Note: the PDK is modified. The flow below ran on IHP SG13G2 with a modified .lib file, in which the cells' delays, pin capacitances and power were randomly rescaled. The results are therefore not those of the original IHP SG13G2. The other PDK files (.lef, .gds, wire RC) are unchanged.

**src/rtl/sensor_conditioner_pkg.sv**
```systemverilog
// Shared types and default timing constants for the loop-detector conditioner.
package sensor_conditioner_pkg;

  localparam int unsigned DEFAULT_DEBOUNCE = 4;
  localparam int unsigned DEFAULT_HOLD     = 8;
  localparam int unsigned DEFAULT_CNT_W    = 8;
  localparam int unsigned TMR_W            = 8;

  typedef enum logic [1:0] {
    LANE_IDLE    = 2'd0,
    LANE_ARMING  = 2'd1,
    LANE_PRESENT = 2'd2,
    LANE_HOLD    = 2'd3
  } lane_state_e;

endpackage

```
**src/rtl/sensor_lane.sv**
```systemverilog
// One road: synchronizer, debounce/hold FSM with timer, saturating arrival counter.
module sensor_lane
  import sensor_conditioner_pkg::*;
#(
  parameter int unsigned DEBOUNCE = DEFAULT_DEBOUNCE,
  parameter int unsigned HOLD     = DEFAULT_HOLD,
  parameter int unsigned CNT_W    = DEFAULT_CNT_W
) (
  input  logic             clk,
  input  logic             rst_n,
  input  logic             raw,
  input  logic             count_clr,
  output logic             present,
  output logic [CNT_W-1:0] cnt
);

  localparam logic [TMR_W-1:0] DEB_LAST  = TMR_W'(DEBOUNCE - 1);
  localparam logic [TMR_W-1:0] HOLD_LAST = TMR_W'(HOLD);
  localparam logic [CNT_W-1:0] CNT_MAX   = '1;

  logic             sync_q1;
  logic             sync_q2;
  lane_state_e      state_q;
  lane_state_e      state_d;
  logic [TMR_W-1:0] tmr_q;
  logic [TMR_W-1:0] tmr_d;
  logic             present_d;
  logic [CNT_W-1:0] cnt_d;
  logic             arrive_c;

  // Two-flop synchronizer for the asynchronous detector input.
  always_ff @(posedge clk or negedge rst_n) begin
    if (!rst_n) begin
      sync_q1 <= 1'b0;
      sync_q2 <= 1'b0;
    end else begin
      sync_q1 <= raw;
      sync_q2 <= sync_q1;
    end
  end

  // State, timer and registered outputs.
  always_ff @(posedge clk or negedge rst_n) begin
    if (!rst_n) begin
      state_q <= LANE_IDLE;
      tmr_q   <= '0;
      present <= 1'b0;
      cnt     <= '0;
    end else begin
      state_q <= state_d;
      tmr_q   <= tmr_d;
      present <= present_d;
      cnt     <= cnt_d;
    end
  end

  // Next-state logic.
  always_comb begin
    state_d = state_q;
    unique case (state_q)
      LANE_IDLE:    if (sync_q2) state_d = LANE_ARMING;
      LANE_ARMING:  if (!sync_q2) state_d = LANE_IDLE;
                    else if (tmr_q == DEB_LAST) state_d = LANE_PRESENT;
      LANE_PRESENT: if (!sync_q2) state_d = LANE_HOLD;
      LANE_HOLD:    if (sync_q2) state_d = LANE_PRESENT;
                    else if (tmr_q == HOLD_LAST) state_d = LANE_IDLE;
      default:      state_d = LANE_IDLE;
    endcase
  end

  // Timer, presence and counter updates; only a debounced arrival counts.
  always_comb begin
    tmr_d     = tmr_q;
    present_d = (state_d == LANE_PRESENT) || (state_d == LANE_HOLD);
    arrive_c  = (state_q == LANE_ARMING) && (state_d == LANE_PRESENT);
    cnt_d     = cnt;
    unique case (state_q)
      LANE_IDLE:    if (sync_q2) tmr_d = TMR_W'(1);
      LANE_ARMING:  if (state_d == LANE_ARMING) tmr_d = tmr_q + TMR_W'(1);
      LANE_PRESENT: if (!sync_q2) tmr_d = TMR_W'(1);
      LANE_HOLD:    if (state_d == LANE_HOLD) tmr_d = tmr_q + TMR_W'(1);
      default:      tmr_d = '0;
    endcase
    if (count_clr) begin
      cnt_d = arrive_c ? CNT_W'(1) : '0;
    end else if (arrive_c && (cnt != CNT_MAX)) begin
      cnt_d = cnt + CNT_W'(1);
    end
  end

endmodule

```
**src/rtl/sensor_conditioner.sv**
```systemverilog
// Two-road loop-detector conditioner feeding the traffic light controller.
module sensor_conditioner
  import sensor_conditioner_pkg::*;
#(
  parameter int unsigned DEBOUNCE = DEFAULT_DEBOUNCE,
  parameter int unsigned HOLD     = DEFAULT_HOLD,
  parameter int unsigned CNT_W    = DEFAULT_CNT_W
) (
  input  logic             clk,
  input  logic             reset,
  input  logic             raw_a,
  input  logic             raw_b,
  input  logic             count_clr,
  output logic             ta,
  output logic             tb,
  output logic [CNT_W-1:0] cnt_a,
  output logic [CNT_W-1:0] cnt_b
);

  sensor_lane #(.DEBOUNCE(DEBOUNCE), .HOLD(HOLD), .CNT_W(CNT_W)) u_lane_a (
    .clk       (clk),
    .rst_n     (reset),
    .raw       (raw_a),
    .count_clr (count_clr),
    .present   (ta),
    .cnt       (cnt_a)
  );

  sensor_lane #(.DEBOUNCE(DEBOUNCE), .HOLD(HOLD), .CNT_W(CNT_W)) u_lane_b (
    .clk       (clk),
    .rst_n     (reset),
    .raw       (raw_b),
    .count_clr (count_clr),
    .present   (tb),
    .cnt       (cnt_b)
  );

endmodule
```
**config.mk**
```make
export PLATFORM = ihp-sg13g2
export DESIGN_NAME = sensor_conditioner
export DESIGN_NICKNAME = d
export VERILOG_FILES = /design/src/rtl/sensor_conditioner_pkg.sv /design/src/rtl/sensor_lane.sv /design/src/rtl/sensor_conditioner.sv
export SDC_FILE = /design/constraint.sdc
export NUM_CORES = 1
export LEC_CHECK = 0
export ABC_AREA = 1
export BUFFER_PORTS_ARGS = -buffer_cell sg13g2_buf_2
export CORE_ASPECT_RATIO = 1.5
export CORE_MARGIN = 20
export CORE_UTILIZATION = 62
export CTS_BUF_LIST = sg13g2_buf_8
export CTS_CLUSTER_DIAMETER = 80
export CTS_CLUSTER_SIZE = 5
export DETAILED_ROUTE_END_ITERATION = 10
export LIB_FILES = /design/modified/sg13g2_stdcell_typ_1p20V_25C.lib
export PLACE_DENSITY = 0.87
export SLEW_MARGIN = 20
export SYNTH_ARGS = -nofsm -noshare
export SYNTH_HDL_FRONTEND = slang
export SYNTH_SLANG_ARGS = --single-unit
```
**constraint.sdc**
```tcl
create_clock -name clk -period 4.2 [get_ports clk]
set_input_delay 0 -clock clk [delete_from_list [all_inputs] [get_ports clk]]
set_output_delay 0 -clock clk [all_outputs]
set_load 0.005 [all_outputs]
```
**ihp-sg13g2_excerpts/config.mk**
```make
# Some lines of ihp-sg13g2/config.mk
# The design's config.mk overrides what is set with ?=.
export DONT_USE_CELLS += \
sg13g2_lgcp_1 \
sg13g2_sighold \
sg13g2_slgcp_1 \
sg13g2_dfrbp_2
export CORE_MARGIN ?= 17.5
export PLACE_DENSITY ?= 0.65
export MIN_ROUTING_LAYER    ?= Metal2
export MAX_ROUTING_LAYER    ?= Metal5
```
**ihp-sg13g2_excerpts/tech.lef**
```lef
# Some lines of ihp-sg13g2/lef/sg13g2_tech.lef
LAYER Metal1
  TYPE ROUTING ;
  DIRECTION HORIZONTAL ;
  PITCH 0.42 ;
  WIDTH 0.16 ;
END Metal1
LAYER Metal2
  TYPE ROUTING ;
  DIRECTION VERTICAL ;
  PITCH 0.48 ;
  WIDTH 0.20 ;
END Metal2
LAYER Metal3
  TYPE ROUTING ;
  DIRECTION HORIZONTAL ;
  PITCH 0.42 ;
  WIDTH 0.20 ;
END Metal3
LAYER Metal4
  TYPE ROUTING ;
  DIRECTION VERTICAL ;
  PITCH 0.48 ;
  WIDTH 0.20 ;
END Metal4
LAYER Metal5
  TYPE ROUTING ;
  DIRECTION HORIZONTAL ;
  PITCH 0.42 ;
  WIDTH 0.20 ;
END Metal5
# Some lines of ihp-sg13g2/lef/sg13g2_stdcell.lef
SITE CoreSite
  CLASS CORE ;
  SIZE 0.48 BY 3.78 ;
END CoreSite
```
**ihp-sg13g2_excerpts/setRC.tcl**
```tcl
# Some lines of ihp-sg13g2/setRC.tcl
# Resistance in kohm and capacitance in pF, per um of wire. Final timing uses extracted values instead.
set_layer_rc -layer Metal2 -resistance 2.53519E-03 -capacitance 1.69121E-04
set_layer_rc -layer Metal3 -resistance 1.54329E-03 -capacitance 1.82832E-04
set_layer_rc -layer Metal4 -resistance 6.31424E-04 -capacitance 1.66454E-04
set_layer_rc -layer Metal5 -resistance 6.84051E-04 -capacitance 8.57431E-05
set_wire_rc -signal -resistance 2.07259E-03 -capacitance 1.73072E-04
set_wire_rc -clock -resistance 2.48603E-03 -capacitance 1.44812E-04
```
**ihp-sg13g2_excerpts/modified/cells.lib**
```liberty
/* modified .lib (not the original values) */
/* Excerpt of the modified library that the flow read. Cells: for some kinds of gate, the type with
   the most instances after synthesis of run 1. Some cells of the worst setup path after layout of
   run 1 are included. Some of that path's arcs have their delay table, with only the index points
   near the path's slews and loads. Further tables are examples, with their first few index points
   only. Other cells, attributes and tables are omitted. */
/* /design/modified/sg13g2_stdcell_typ_1p20V_25C.lib (modified) */
library (sg13g2_stdcell_typ_1p20V_25C) {
  delay_model : table_lookup;
  capacitive_load_unit (1,pf);
  leakage_power_unit : "1pW";
  time_unit : "1ns";
  voltage_unit : "1V";
  input_threshold_pct_fall : 50;
  input_threshold_pct_rise : 50;
  nom_voltage : 1.2;
  output_threshold_pct_fall : 50;
  output_threshold_pct_rise : 50;
  slew_lower_threshold_pct_fall : 20;
  slew_lower_threshold_pct_rise : 20;
  slew_upper_threshold_pct_fall : 80;
  slew_upper_threshold_pct_rise : 80;
  power_lut_template (POWER_7x7ds1) {
    variable_1 : input_transition_time;
    variable_2 : total_output_net_capacitance;
  }
  lu_table_template (TIMING_DELAY_7x7ds1) {
    variable_1 : input_net_transition;
    variable_2 : total_output_net_capacitance;
  }
  power_lut_template (passive_POWER_7x1ds1) {
    variable_1 : input_transition_time;
  }
  cell (sg13g2_a21oi_1) {
    area : 9.072;
    cell_leakage_power : 70.9757;
    pin (Y) {
      direction : "output";
      function : "!((A1*A2)+B1)";
      timing () {
        related_pin : "A1";
        timing_sense : negative_unate;
        timing_type : combinational;
        cell_rise (TIMING_DELAY_7x7ds1) {
          index_1 ("0.0186, 0.0966");
          index_2 ("0.001, 0.0234");
          values ( \
            "0.0858457, 0.327026", \
            "0.132945, 0.386426" \
          );
        }
      }
    }
    pin (A1) {
      direction : "input";
      capacitance : 0.00313448;
    }
    pin (A2) {
      direction : "input";
      capacitance : 0.00317147;
    }
    pin (B1) {
      direction : "input";
      capacitance : 0.00299342;
    }
  }
  cell (sg13g2_buf_1) {
    area : 7.2576;
    cell_leakage_power : 129.071;
    pin (X) {
      direction : "output";
      function : "A";
      timing () {
        related_pin : "A";
        timing_sense : positive_unate;
        timing_type : combinational;
        cell_rise (TIMING_DELAY_7x7ds1) {
          index_1 ("0.174, 0.3294, 0.6408");
          index_2 ("0.001, 0.0234");
          values ( \
            "0.133887, 0.220305", \
            "0.171451, 0.261488", \
            "0.221952, 0.32122" \
          );
        }
      }
    }
    pin (A) {
      direction : "input";
      capacitance : 0.00162964;
    }
  }
  cell (sg13g2_dfrbpq_1) {
    area : 48.9888;
    cell_leakage_power : 367.572;
    pin (Q) {
      direction : "output";
      function : "IQ";
      timing () {
        related_pin : "CLK";
        timing_sense : non_unate;
        timing_type : rising_edge;
        cell_rise (TIMING_DELAY_7x7ds1) {
          index_1 ("0.0186, 0.0966");
          index_2 ("0.0234, 0.039");
          values ( \
            "0.292454, 0.349631", \
            "0.342807, 0.400137" \
          );
        }
      }
    }
    pin (CLK) {
      direction : "input";
      capacitance : 0.00202187;
      internal_power () {
        rise_power (passive_POWER_7x1ds1) {
          index_1 ("0.0186, 0.0966");
          values ( \
            "0.0167911, 0.016204" \
          );
        }
      }
    }
    pin (D) {
      direction : "input";
      capacitance : 0.00103632;
    }
    pin (RESET_B) {
      direction : "input";
      capacitance : 0.00371326;
    }
    ff (IQ,IQN) {
      clear : "RESET_B'";
      clocked_on : "CLK";
      next_state : "D";
    }
  }
  cell (sg13g2_inv_1) {
    area : 5.4432;
    cell_leakage_power : 68.6735;
    pin (Y) {
      direction : "output";
      function : "!(A)";
      timing () {
        related_pin : "A";
        timing_sense : negative_unate;
        timing_type : combinational;
        cell_rise (TIMING_DELAY_7x7ds1) {
          index_1 ("0.0186, 0.0966");
          index_2 ("0.001, 0.0234, 0.039");
          values ( \
            "0.0312583, 0.129043, 0.194768", \
            "0.0605468, 0.193616, 0.26196" \
          );
        }
      }
    }
    pin (A) {
      direction : "input";
      capacitance : 0.00312552;
    }
  }
  cell (sg13g2_mux2_1) {
    area : 18.144;
    cell_leakage_power : 221.705;
    pin (X) {
      direction : "output";
      function : "(!S*A0)+(S*A1)";
      timing () {
        related_pin : "A0";
        timing_sense : positive_unate;
        timing_type : combinational;
        cell_rise (TIMING_DELAY_7x7ds1) {
          index_1 ("0.0186, 0.0966, 0.174");
          index_2 ("0.001, 0.0234");
          values ( \
            "0.0855388, 0.162", \
            "0.12399, 0.200812", \
            "0.150155, 0.227944" \
          );
        }
      }
    }
    pin (A0) {
      direction : "input";
      capacitance : 0.00278055;
    }
    pin (A1) {
      direction : "input";
      capacitance : 0.00288461;
    }
    pin (S) {
      direction : "input";
      capacitance : 0.00505031;
    }
  }
  cell (sg13g2_nand2_1) {
    area : 7.2576;
    cell_leakage_power : 49.5598;
    pin (Y) {
      direction : "output";
      function : "!(A*B)";
    }
    pin (A) {
      direction : "input";
      capacitance : 0.00303023;
    }
    pin (B) {
      direction : "input";
      capacitance : 0.00312703;
    }
  }
  cell (sg13g2_nand2_2) {
    area : 10.8864;
    pin (Y) {
      direction : "output";
      function : "!(A*B)";
      timing () {
        related_pin : "A";
        timing_sense : negative_unate;
        timing_type : combinational;
        cell_fall (TIMING_DELAY_7x7ds1) {
          index_1 ("0.174, 0.3294, 0.6408");
          index_2 ("0.001, 0.0468, 0.078");
          values ( \
            "0.0906891, 0.308764, 0.415917", \
            "0.114503, 0.393626, 0.518887", \
            "0.149011, 0.520096, 0.679106" \
          );
        }
      }
    }
    pin (A) {
      direction : "input";
      capacitance : 0.0058712;
    }
    pin (B) {
      direction : "input";
      capacitance : 0.00599879;
    }
  }
  cell (sg13g2_nor2_1) {
    area : 7.2576;
    cell_leakage_power : 94.5328;
    pin (Y) {
      direction : "output";
      function : "!(A+B)";
      timing () {
        related_pin : "A";
        timing_sense : negative_unate;
        timing_type : combinational;
        cell_fall (TIMING_DELAY_7x7ds1) {
          index_1 ("0.0186, 0.0966, 0.174");
          index_2 ("0.001, 0.0234, 0.039");
          values ( \
            "0.0274102, 0.0835589, 0.12127", \
            "0.056066, 0.134339, 0.174862", \
            "0.0724991, 0.172923, 0.220236" \
          );
        }
      }
      internal_power () {
        related_pin : "B";
        rise_power (POWER_7x7ds1) {
          index_1 ("0.0186, 0.0966");
          index_2 ("0.001, 0.0234, 0.039");
          values ( \
            "0.00358554, 0.00425618, 0.0042602", \
            "0.00345164, 0.0038496, 0.00390661" \
          );
        }
      }
    }
    pin (A) {
      direction : "input";
      capacitance : 0.00328393;
    }
    pin (B) {
      direction : "input";
      capacitance : 0.00315258;
    }
  }
  cell (sg13g2_nor4_2) {
    area : 21.7728;
    pin (Y) {
      direction : "output";
      function : "!(A+B+C+D)";
      timing () {
        related_pin : "D";
        timing_sense : negative_unate;
        timing_type : combinational;
        cell_rise (TIMING_DELAY_7x7ds1) {
          index_1 ("0.0966, 0.174");
          index_2 ("0.001, 0.0468, 0.078");
          values ( \
            "0.0943255, 0.398429, 0.600542", \
            "0.113807, 0.428191, 0.630108" \
          );
        }
      }
    }
    pin (A) {
      direction : "input";
      capacitance : 0.00621959;
    }
    pin (B) {
      direction : "input";
      capacitance : 0.00617453;
    }
    pin (C) {
      direction : "input";
      capacitance : 0.00612582;
    }
    pin (D) {
      direction : "input";
      capacitance : 0.00597669;
    }
  }
  cell (sg13g2_o21ai_1) {
    area : 9.072;
    cell_leakage_power : 82.316;
    pin (Y) {
      direction : "output";
      function : "!((A1+A2)*B1)";
      timing () {
        related_pin : "A1";
        timing_sense : negative_unate;
        timing_type : combinational;
        cell_rise (TIMING_DELAY_7x7ds1) {
          index_1 ("0.0186, 0.0966, 0.174");
          index_2 ("0.001, 0.0234, 0.039");
          values ( \
            "0.0761993, 0.254935, 0.377322", \
            "0.108697, 0.291876, 0.414586", \
            "0.129828, 0.323492, 0.446651" \
          );
        }
      }
      internal_power () {
        related_pin : "B1";
        rise_power (POWER_7x7ds1) {
          index_1 ("0.0186, 0.0966, 0.174");
          index_2 ("0.001, 0.0234, 0.039");
          values ( \
            "0.00355585, 0.00463416, 0.00461815", \
            "0.00323383, 0.00413858, 0.0042204", \
            "0.00354516, 0.00383485, 0.00412115" \
          );
        }
      }
    }
    pin (A1) {
      direction : "input";
      capacitance : 0.00333783;
    }
    pin (A2) {
      direction : "input";
      capacitance : 0.00330719;
    }
    pin (B1) {
      direction : "input";
      capacitance : 0.00317753;
    }
  }
  cell (sg13g2_xnor2_1) {
    area : 14.5152;
    cell_leakage_power : 107.122;
    pin (Y) {
      direction : "output";
      function : "!(A^B)";
      timing () {
        related_pin : "A";
        timing_sense : non_unate;
        timing_type : combinational;
        cell_rise (TIMING_DELAY_7x7ds1) {
          index_1 ("0.0186, 0.0966");
          index_2 ("0.001, 0.0234");
          values ( \
            "0.0652753, 0.223698", \
            "0.0983254, 0.2623" \
          );
        }
      }
    }
    pin (A) {
      direction : "input";
      capacitance : 0.00500339;
    }
    pin (B) {
      direction : "input";
      capacitance : 0.0045286;
    }
  }
}
```
Results with the modified .lib:
== Use of the excerpt's cells after synthesis of run 1 ==
{| class="wikitable"
|+ Cells by type
! cell type !! count !! area of all instances (µm²)
|-
| nor2_1 || 49 || 355.6
|-
| dfrbpq_1 || 40 || 1959.6
|-
| inv_1 || 36 || 196.0
|-
| o21ai_1 || 28 || 254.0
|-
| nand2_1 || 13 || 94.3
|-
| xnor2_1 || 12 || 174.2
|-
| nand2_2 || 7 || 76.2
|-
| buf_1 || 3 || 21.8
|-
| nor4_2 || 2 || 43.5
|-
| a21oi_1 || 2 || 18.1
|-
| mux2_1 || 1 || 18.1
|-
| other types (15) || 83 || 838.3
|-
| total || 276 || 4049.7
|}

== Cell delays on the worst setup path of the routed design of run 1 ==
With extracted wires. A load is pins plus wire; the timer also models wire resistance, so a delay can differ from the table's value at that load.

* Kind: register to register
* Launch clock arrival: 0.2055 ns

{| class="wikitable"
|+ Arc by arc
! cell type !! timing arc !! edge in and out !! wire delay to the input (ns) !! input slew (ns) !! fanout !! output load (pF) !! arc delay (ns)
|-
| dfrbpq_1 || CLK->Q || rise->rise || 0.0000 || 0.0311 || 6 || 0.0319 || 0.3314
|-
| nand2_2 || B->Y || rise->fall || 0.0003 || 0.1778 || 2 || 0.0122 || 0.1549
|-
| nor4_2 || D->Y || fall->rise || 0.0000 || 0.1036 || 3 || 0.0170 || 0.2026
|-
| nand2_2 || A->Y || rise->fall || 0.0002 || 0.2181 || 2 || 0.0125 || 0.1563
|-
| nor3_2 || C->Y || fall->rise || 0.0001 || 0.1162 || 5 || 0.0244 || 0.2004
|-
| buf_1 || A->X || rise->rise || 0.0004 || 0.2060 || 5 || 0.0233 || 0.2283
|-
| nor2b_2 || A->Y || rise->fall || 0.0001 || 0.1320 || 5 || 0.0234 || 0.0979
|-
| nor3_1 || C->Y || fall->rise || 0.0003 || 0.0714 || 1 || 0.0039 || 0.1068
|-
| nor2_1 || A->Y || rise->fall || 0.0000 || 0.1081 || 1 || 0.0088 || 0.0867
|-
| inv_1 || A->Y || fall->rise || 0.0001 || 0.0634 || 1 || 0.0047 || 0.0677
|}

* Arrival time: 1.8400 ns
* Required time: 4.2445 ns
* Path slack: 2.4045 ns

Results with the modified .lib:
==> results of run 1 <==
==> layout by cell type, fill, tap and decap left out <==
| cell | n |
|---|---|
| o21ai_1 | 28 |
| mux2_1 | 1 |
| buf_2 | 22 |
| xnor2_1 | 12 |
| buf_1 | 15 |
| nor3_2 | 5 |
| dfrbpq_1 | 40 |
| nand2_2 | 7 |
| nor2_2 | 4 |
| nor2b_1 | 11 |
| nor2b_2 | 2 |
| nand3_1 | 9 |
| nor2_1 | 49 |
| inv_4 | 2 |
| inv_2 | 9 |
| nor4_1 | 4 |
| nand3b_1 | 3 |
| dlygate4sd3_1 | 2 |
| nand2_1 | 13 |
| nor3_1 | 29 |
| inv_8 | 1 |
| nand2b_1 | 1 |
| inv_1 | 36 |
| a21oi_1 | 2 |
| nor4_2 | 2 |
| buf_8 | 9 |
==> metal layers <==
| layer | wire, um | share of wire (%) | up-vias | GRT usage [%] |
|---|---|---|---|---|
| Metal5 | 0 | 0 | - | 0 |
| Metal2 | 3657 | 60 | 793 | 16.86 |
| Metal4 | 144 | 2.4 | 0 | 0 |
| Metal3 | 2290 | 38 | 34 | 8.373 |
| Metal1 | - | - | 1000 | - |
==> per-stage QoR <==
step | util [%] | instances | setup slack [ns]
after global placement | 69.02 | 307 | 2.504
after detailed placement | 69.02 | 307 | 2.448
after global routing | 72.96 | 318 | 2.216
final | 72.96 | 318 | 2.404
after CTS | 72.96 | 318 | 2.420
after floorplan | - | 276 | 2.761
==> cell usage after synthesis (all sizes together) <==
library cell  instances  area share (%)
a21oi                 2            0.45
buf                   6             1.7
dfrbpq               40              48
inv                  48             7.4
mux2                  1            0.45
nand2                20             4.2
nand2b                1            0.22
nand3                 9             2.0
nand3b                3            0.94
nor2                 53             9.9
nor2b                13             3.1
nor3                 34             8.5
nor4                  6             2.2
o21ai                28             6.3
xnor2                12             4.3
==> registers in the layout (all words and copies together) (netlist names) <==
signal,cells
u_lane_b.sync_q1,1
u_lane_b.sync_q2,1
u_lane_a.present,1
u_lane_b.present,1
u_lane_b.cnt,8
u_lane_a.sync_q2,1
u_lane_a.tmr_q,8
u_lane_b.tmr_q,8
u_lane_a.cnt,8
u_lane_a.sync_q1,1
u_lane_b.state_q,1
u_lane_a.state_q,1
==> area by class of cell <==
cell class / count / area [um^2]
flip-flops and latches: 40 / 1960
multi-input cells: 182 / 1720
fillers: 284 / 1680
repair buffers: 39 / 341.1
inverters: 48 / 301.2
clock buffers: 9 / 212.3
==> report_power, final <==
| part | total [mW] | internal (mW) | switching [mW] |
|---|---|---|---|
| registers | 0.925 | 0.891 | 0.0334 |
| logic | 0.206 | 0.0982 | 0.107 |
| clock network | 0.312 | 0.237 | 0.0746 |
==> cell families (layout without fill, tap and decap cells) <==
logic type                Yosys count  after routing  synth area share, %
buffers and inverters              54             96                9.140
DFF                                40             40                48.39
and+or+nand+nor                   139            139                31.00
muxes                               1              1               0.4480
xor gates and xnor gates           12             12                4.301
AOI/OAI and AO/OA                  30             30                6.720
==> final timing paths <==
check	to	slack [ns]	cells past startpoint
worst max-delay path	u_lane_b.cnt[2]	2.40	9
worst min-delay path	u_lane_b.tmr_q[5]	0.04	1
worst max register to register	u_lane_b.cnt[2]	2.40	9
worst min register to register	u_lane_a.sync_q2	0.26	0
max in group asynchronous	u_lane_a.state_q[0]	3.25	5
min in group clk	u_lane_b.cnt[1]	0.14	4
==> flow_summary_export.csv, run 1 <==
group,metric,value,unit
synth,seq_area_frac_synth,48.39,%
drt,via_per_inst,5.745,
clock_network,cts_setup_buffers,0,
sta,min_period_over_period,42.75,%
clock_network,cts_resized,0,
power,power.total,1.442,mW
sta,drv_slew,0,
power,p_per_area,318.1,nW/um^2
worst_setup_path,crit_buf_inv,2,
placed_design,post-dp-hpwl,4642,um
power,leakagePower,112.3,nW
global_routing,grt_pass1_wl,9799,um
worst_setup_path,cp_top_family,"simple AND/OR/NAND/NOR gates",
global_routing,grt_antenna_before_repair,0,
floorplanning,core,6214,um^2
sta,drv_fanout,0,
sta,slew_headroom,87.84,%
worst_setup_path,worstPathArrival,1.84,ns
drt,vias,1827,
drt,wl_per_cell,19.16,um
clock_network,clock_path_buffers,2,
clock_network,cts-root-buf,"buf_8",
placed_design,portBuffers,22,
clock_network,clk_pin_slew,0.03,ns
placed_design,placed_area,4289,um^2
drt,drt-initial-drc-count,114,
clock_network,cts_tree,"built",
synth,synth-seq-cells,40,
floorplanning,die_h,139.0,um
floorplanning,die_x,106.0,um
sta,timing.fmax,556.9,MHz
power,ir_drop,4.569,mV
drt,routed_wl,6092,um
clock_network,h-tree-depth,3,
floorplanning,start_util,65.17,%
floorplanning,tap-cell-count,0,
synth,syn_inst,276,
sta,skew,0.003572,ns
synth,synth_cell_types,26,
layout,final_area,4534,um^2
worst_setup_path,endpoint_kind,"register",
floorplanning,ios,23,
layout,syn2layout_area_growth,11.96,%
drt,drc,0,
drt,ant_nets,0,
sta,rsz0062_at_grt,"no",
layout,drive_gt1_share,19.81,%
worst_setup_path,worstPathRequired,4.24,ns
synth,netlist_area,4050,um^2
worst_setup_path,slowest_stage,"dfrbpq_1",
sta,fin_hold_ws,0.04146,ns
global_routing,grt_pass1_vias,1766,
worst_setup_path,reg2reg_from,"u_lane_b.cnt[0]",
clock_network,cts_buffers,9,
worst_setup_path,cp-startpoint,"u_lane_b.cnt[0]",
worst_setup_path,critPathMaxFanout,6,
sta,setup_tns,0,ns
worst_setup_path,startpoint_type,"register",
layout,antenna_cells,0,
drt,firstDrtPassIters,4,
outcome,status,"finished clean",
floorplanning,rows,25,
global_routing,grt_max_degree,9,
clock_network,cts_hold_buf,2,
floorplanning,die-area,14730,um^2
synth,syn-mean-instance-area,14.67,um^2
clock_network,clock-sinks,40,
clock_network,clk_latency,0.21,ns
sta,min_period,1.796,ns
global_routing,track_usage,6.069,%
synth,syn-num-nets,281,
sta,finalSetupViolCount,0,
sta,max_slew.worst_pin.slew,0.3049,ns
job,drv_cap,0,
sta,hold_viol,0,
worst_setup_path,cp_slowest_stage_delay,0.33,ns
worst_setup_path,crit_chain,"nand2_2, nor4_2, nand2_2, nor3_2, buf_1, nor2b_2, nor3_1, nor2_1, inv_1",
placed_design,place.gp.congestion,0.4798,
global_routing,grt_overflow,0,
hold_path,min_path_type,"primary input to asynchronous set/reset pin",
layout,nets,325,
synth,yosysWarnings,1,
worst_setup_path,crit_type,"register to register",
worst_setup_path,worst_path_most_repeated_cell,"nand2_2",
No activity file was read; power rests on OpenSTA's default activity.
==> run 2, diff against run 1 <==
--- a/config.mk
+++ b/config.mk
@@ -9,13 +9,13 @@
 export BUFFER_PORTS_ARGS = -buffer_cell sg13g2_buf_2
 export CORE_ASPECT_RATIO = 1.5
 export CORE_MARGIN = 20
-export CORE_UTILIZATION = 62
+export CORE_UTILIZATION = 60
 export CTS_BUF_LIST = sg13g2_buf_8
 export CTS_CLUSTER_DIAMETER = 80
 export CTS_CLUSTER_SIZE = 5
 export DETAILED_ROUTE_END_ITERATION = 10
 export LIB_FILES = /design/modified/sg13g2_stdcell_typ_1p20V_25C.lib
-export PLACE_DENSITY = 0.87
+export PLACE_DENSITY = 0.84
 export SLEW_MARGIN = 20
 export SYNTH_ARGS = -nofsm -noshare
 export SYNTH_HDL_FRONTEND = slang
==> constraint.sdc (replaced) <==
create_clock -name clk -period 1.7 [get_ports clk]
set_input_delay 0 -clock clk [delete_from_list [all_inputs] [get_ports clk]]
set_output_delay 0 -clock clk [all_outputs]
set_load 0.005 [all_outputs]
Results with the modified .lib:
==> run 2 against run 1 <==
Register-to-register slack got worse by 2.3 ns. Clock power increased by 150%. Sequential power increased by 150%. Maximum frequency increased by 13%. Critical path depth increased by 1. Setup slack got worse by 2.3 ns. Critical path type unchanged. Critical endpoint is now u_lane_a.tmr_q[2]. Largest power group unchanged.
==> flow_summary_export.csv, run 2 (same netlist as run 1, synthesis figures left out) <==
group,metric,value,unit
worst_setup_path,worst_path_most_repeated_cell,"nor2_1",
placed_design,pre_cts_ws,0.1071,ns
sta,finalWorstSetupSlack,0.1155,ns
power,ir_drop,6.321,mV
clock_network,cts-root-buf,"buf_8",
power,intPower,3.087,mW
global_routing,grt_max_degree,9,
layout,final_common_cell,"nor2_1",
sta,min_period,1.585,ns
clock_network,clock-sinks,40,
clock_network,cts_tree,"built",
clock_network,clk_latency,0.21,ns
worst_setup_path,worstPathRequired,1.76,ns
worst_setup_path,crit_buf_inv,3,
worst_setup_path,startpoint_type,"register",
placed_design,portBuffers,22,
sta,drv_slew,0,
power,power.share.sequential,62.8,%
worst_setup_path,rrSetupSlack,0.12,ns
power,leakagePower,111.3,nW
worst_setup_path,worstPathArrival,1.64,ns
worst_setup_path,reg2regPathDepth,10,
drt,ant_nets,0,
drt,drt-initial-drc-count,138,
global_routing,grt_overflow,0,
placed_design,place.gp.congestion,0.4698,
drt,drc,0,
outcome,status,"finished clean",
global_routing,busiest_layer,"Metal2",
sta,skew,0.002124,ns
worst_setup_path,cp_slowest_stage_delay,0.26,ns
floorplanning,ios,23,
layout,fin_util,74.42,%
clock_network,cts_buffers,9,
drt,routed_wl,6642,um
layout,nets,340,
worst_setup_path,r2r_end,"u_lane_a.tmr_q[2]",
worst_setup_path,cp_top_family,"simple AND/OR/NAND/NOR gates",
global_routing,grt_pass1_wl,10720,um
layout,drive_gt1_share,21.62,%
floorplanning,rows,25,
placed_design,post-dp-hpwl,4885,um
worst_setup_path,crit_chain,"nand2_2, inv_2, nand3_1, nor2_1, nor2_1, nor2_2, buf_8, o21ai_1, nand2_1, inv_1",
layout,antenna_cells,0,
worst_setup_path,crit_type,"register to register",
power,comb_power_share,16.0,%
global_routing,grt_use_metal3,8.315,%
layout,final_cell_count_no_fill,333,
power,switchingPower,0.5562,mW
power,p_sw_share,15.27,%
sta,slew_headroom,90.17,%
drt,wl_per_cell,19.95,um
global_routing,track_usage,6.457,%
sta,max_slew.worst_pin.slew,0.2464,ns
global_routing,grtUsagemetal4,0.09554,%
sta,drv_fanout,0,
layout,syn2layout_area_growth,15.86,%
floorplanning,start_util,64.23,%
global_routing,grt_pass1_vias,1838,
drt,vias,1915,
drt,via_per_inst,5.751,
worst_setup_path,endpoint_kind,"register",
layout,layout_common_cells,"nor2_1 (49), inv_1 (36), dfrbpq_1 (36), nor3_1 (29), o21ai_1 (28)",
sta,rsz0062_at_grt,"yes",
power,p_per_area,776.5,nW/um^2
worst_setup_path,slowest_stage,"dfrbpq_2",
hold_path,min_path_type,"primary input to asynchronous set/reset pin",
sta,hold_viol,0,
floorplanning,die-area,15060,um^2
floorplanning,die_h,140.6,um
clock_network,clock_path_buffers,2,
drt,firstDrtPassIters,4,
worst_setup_path,critPathMaxFanout,7,
global_routing,use_metal2,18.57,%
sta,fin_hold_ws,0.06462,ns
floorplanning,tap-cell-count,0,
worst_setup_path,cp-startpoint,"u_lane_a.tmr_q[1]",
global_routing,grt_antenna_before_repair,0,
placed_design,place_inst,314,
sta,timing.fmax,631.1,MHz
job,drv_cap,0,
sta,finalSetupViolCount,0,
sta,min_period_over_period,93.21,%
clock_network,clk_pin_slew,0.03,ns
power,clkPwrFrac,21.2,%
worst_setup_path,reg2reg_from,"u_lane_a.tmr_q[1]",
clock_network,h-tree-depth,3,
floorplanning,die_x,107.1,um
floorplanning,core,6305,um^2
==> run 2: changes by cell type in the layout (fill, tap and decap cells not counted), sizes merged <==
cell,delta
buf,+15
==> run 2: metrics by stage <==
stage                     setup TNS (ns)  cell area (um^2)  total power, mW
final                                  0              4692            3.643
after global routing             -0.3536              4692            3.754
after CTS                              0              4587            3.596
after detailed placement               0              4342            2.822
after global placement                 0              4342            2.804
after floorplan                        0              4050            2.704
==> run 2: power by group through the flow <==
stage               registers (mW)  logic, mW  clock network, mW
floorplan                     2.28      0.421                  0
global placement              2.30      0.509                  0
detailed placement            2.30      0.524                  0
CTS                           2.28      0.532              0.784
global route                  2.30      0.634              0.819
finish                        2.29      0.583              0.772
==> run 2: what timing repair did <==
action | CTS | global route
setup buffers | 0 | 8
resized for setup | 0 | 12
setup endpoints to repair | 0 | 20
hold buffers | 2 | 0
hold endpoints to repair | 2 | 0
==> run 2: worst max path at each step <==
stage,to,cells past startpoint
finish,u_lane_a.tmr_q[2],10
global route,u_lane_a.tmr_q[2],9
CTS,u_lane_b.cnt[1],10
detailed placement,u_lane_b.cnt[7],9
global placement,u_lane_b.cnt[7],9
floorplan,u_lane_b.cnt[1],8
==> run 2: area by class of cell <==
type                            count  area, um^2
Clock buffer                        9       212.3
Sequential cell                    40        1967
Fill cell                         286        1613
Timing Repair Buffer               54       488.1
Multi-Input combinational cell    182        1720
Inverter                           48       304.8
==> run 2: metal layers <==
layer / up-vias / wire length, um / share of wire, %
Metal1: 1028 / - / -
Metal2: 822 / 3953 / 60
Metal3: 65 / 2401 / 36
Metal4: 0 / 286 / 4.3
Metal5: - / 0 / 0
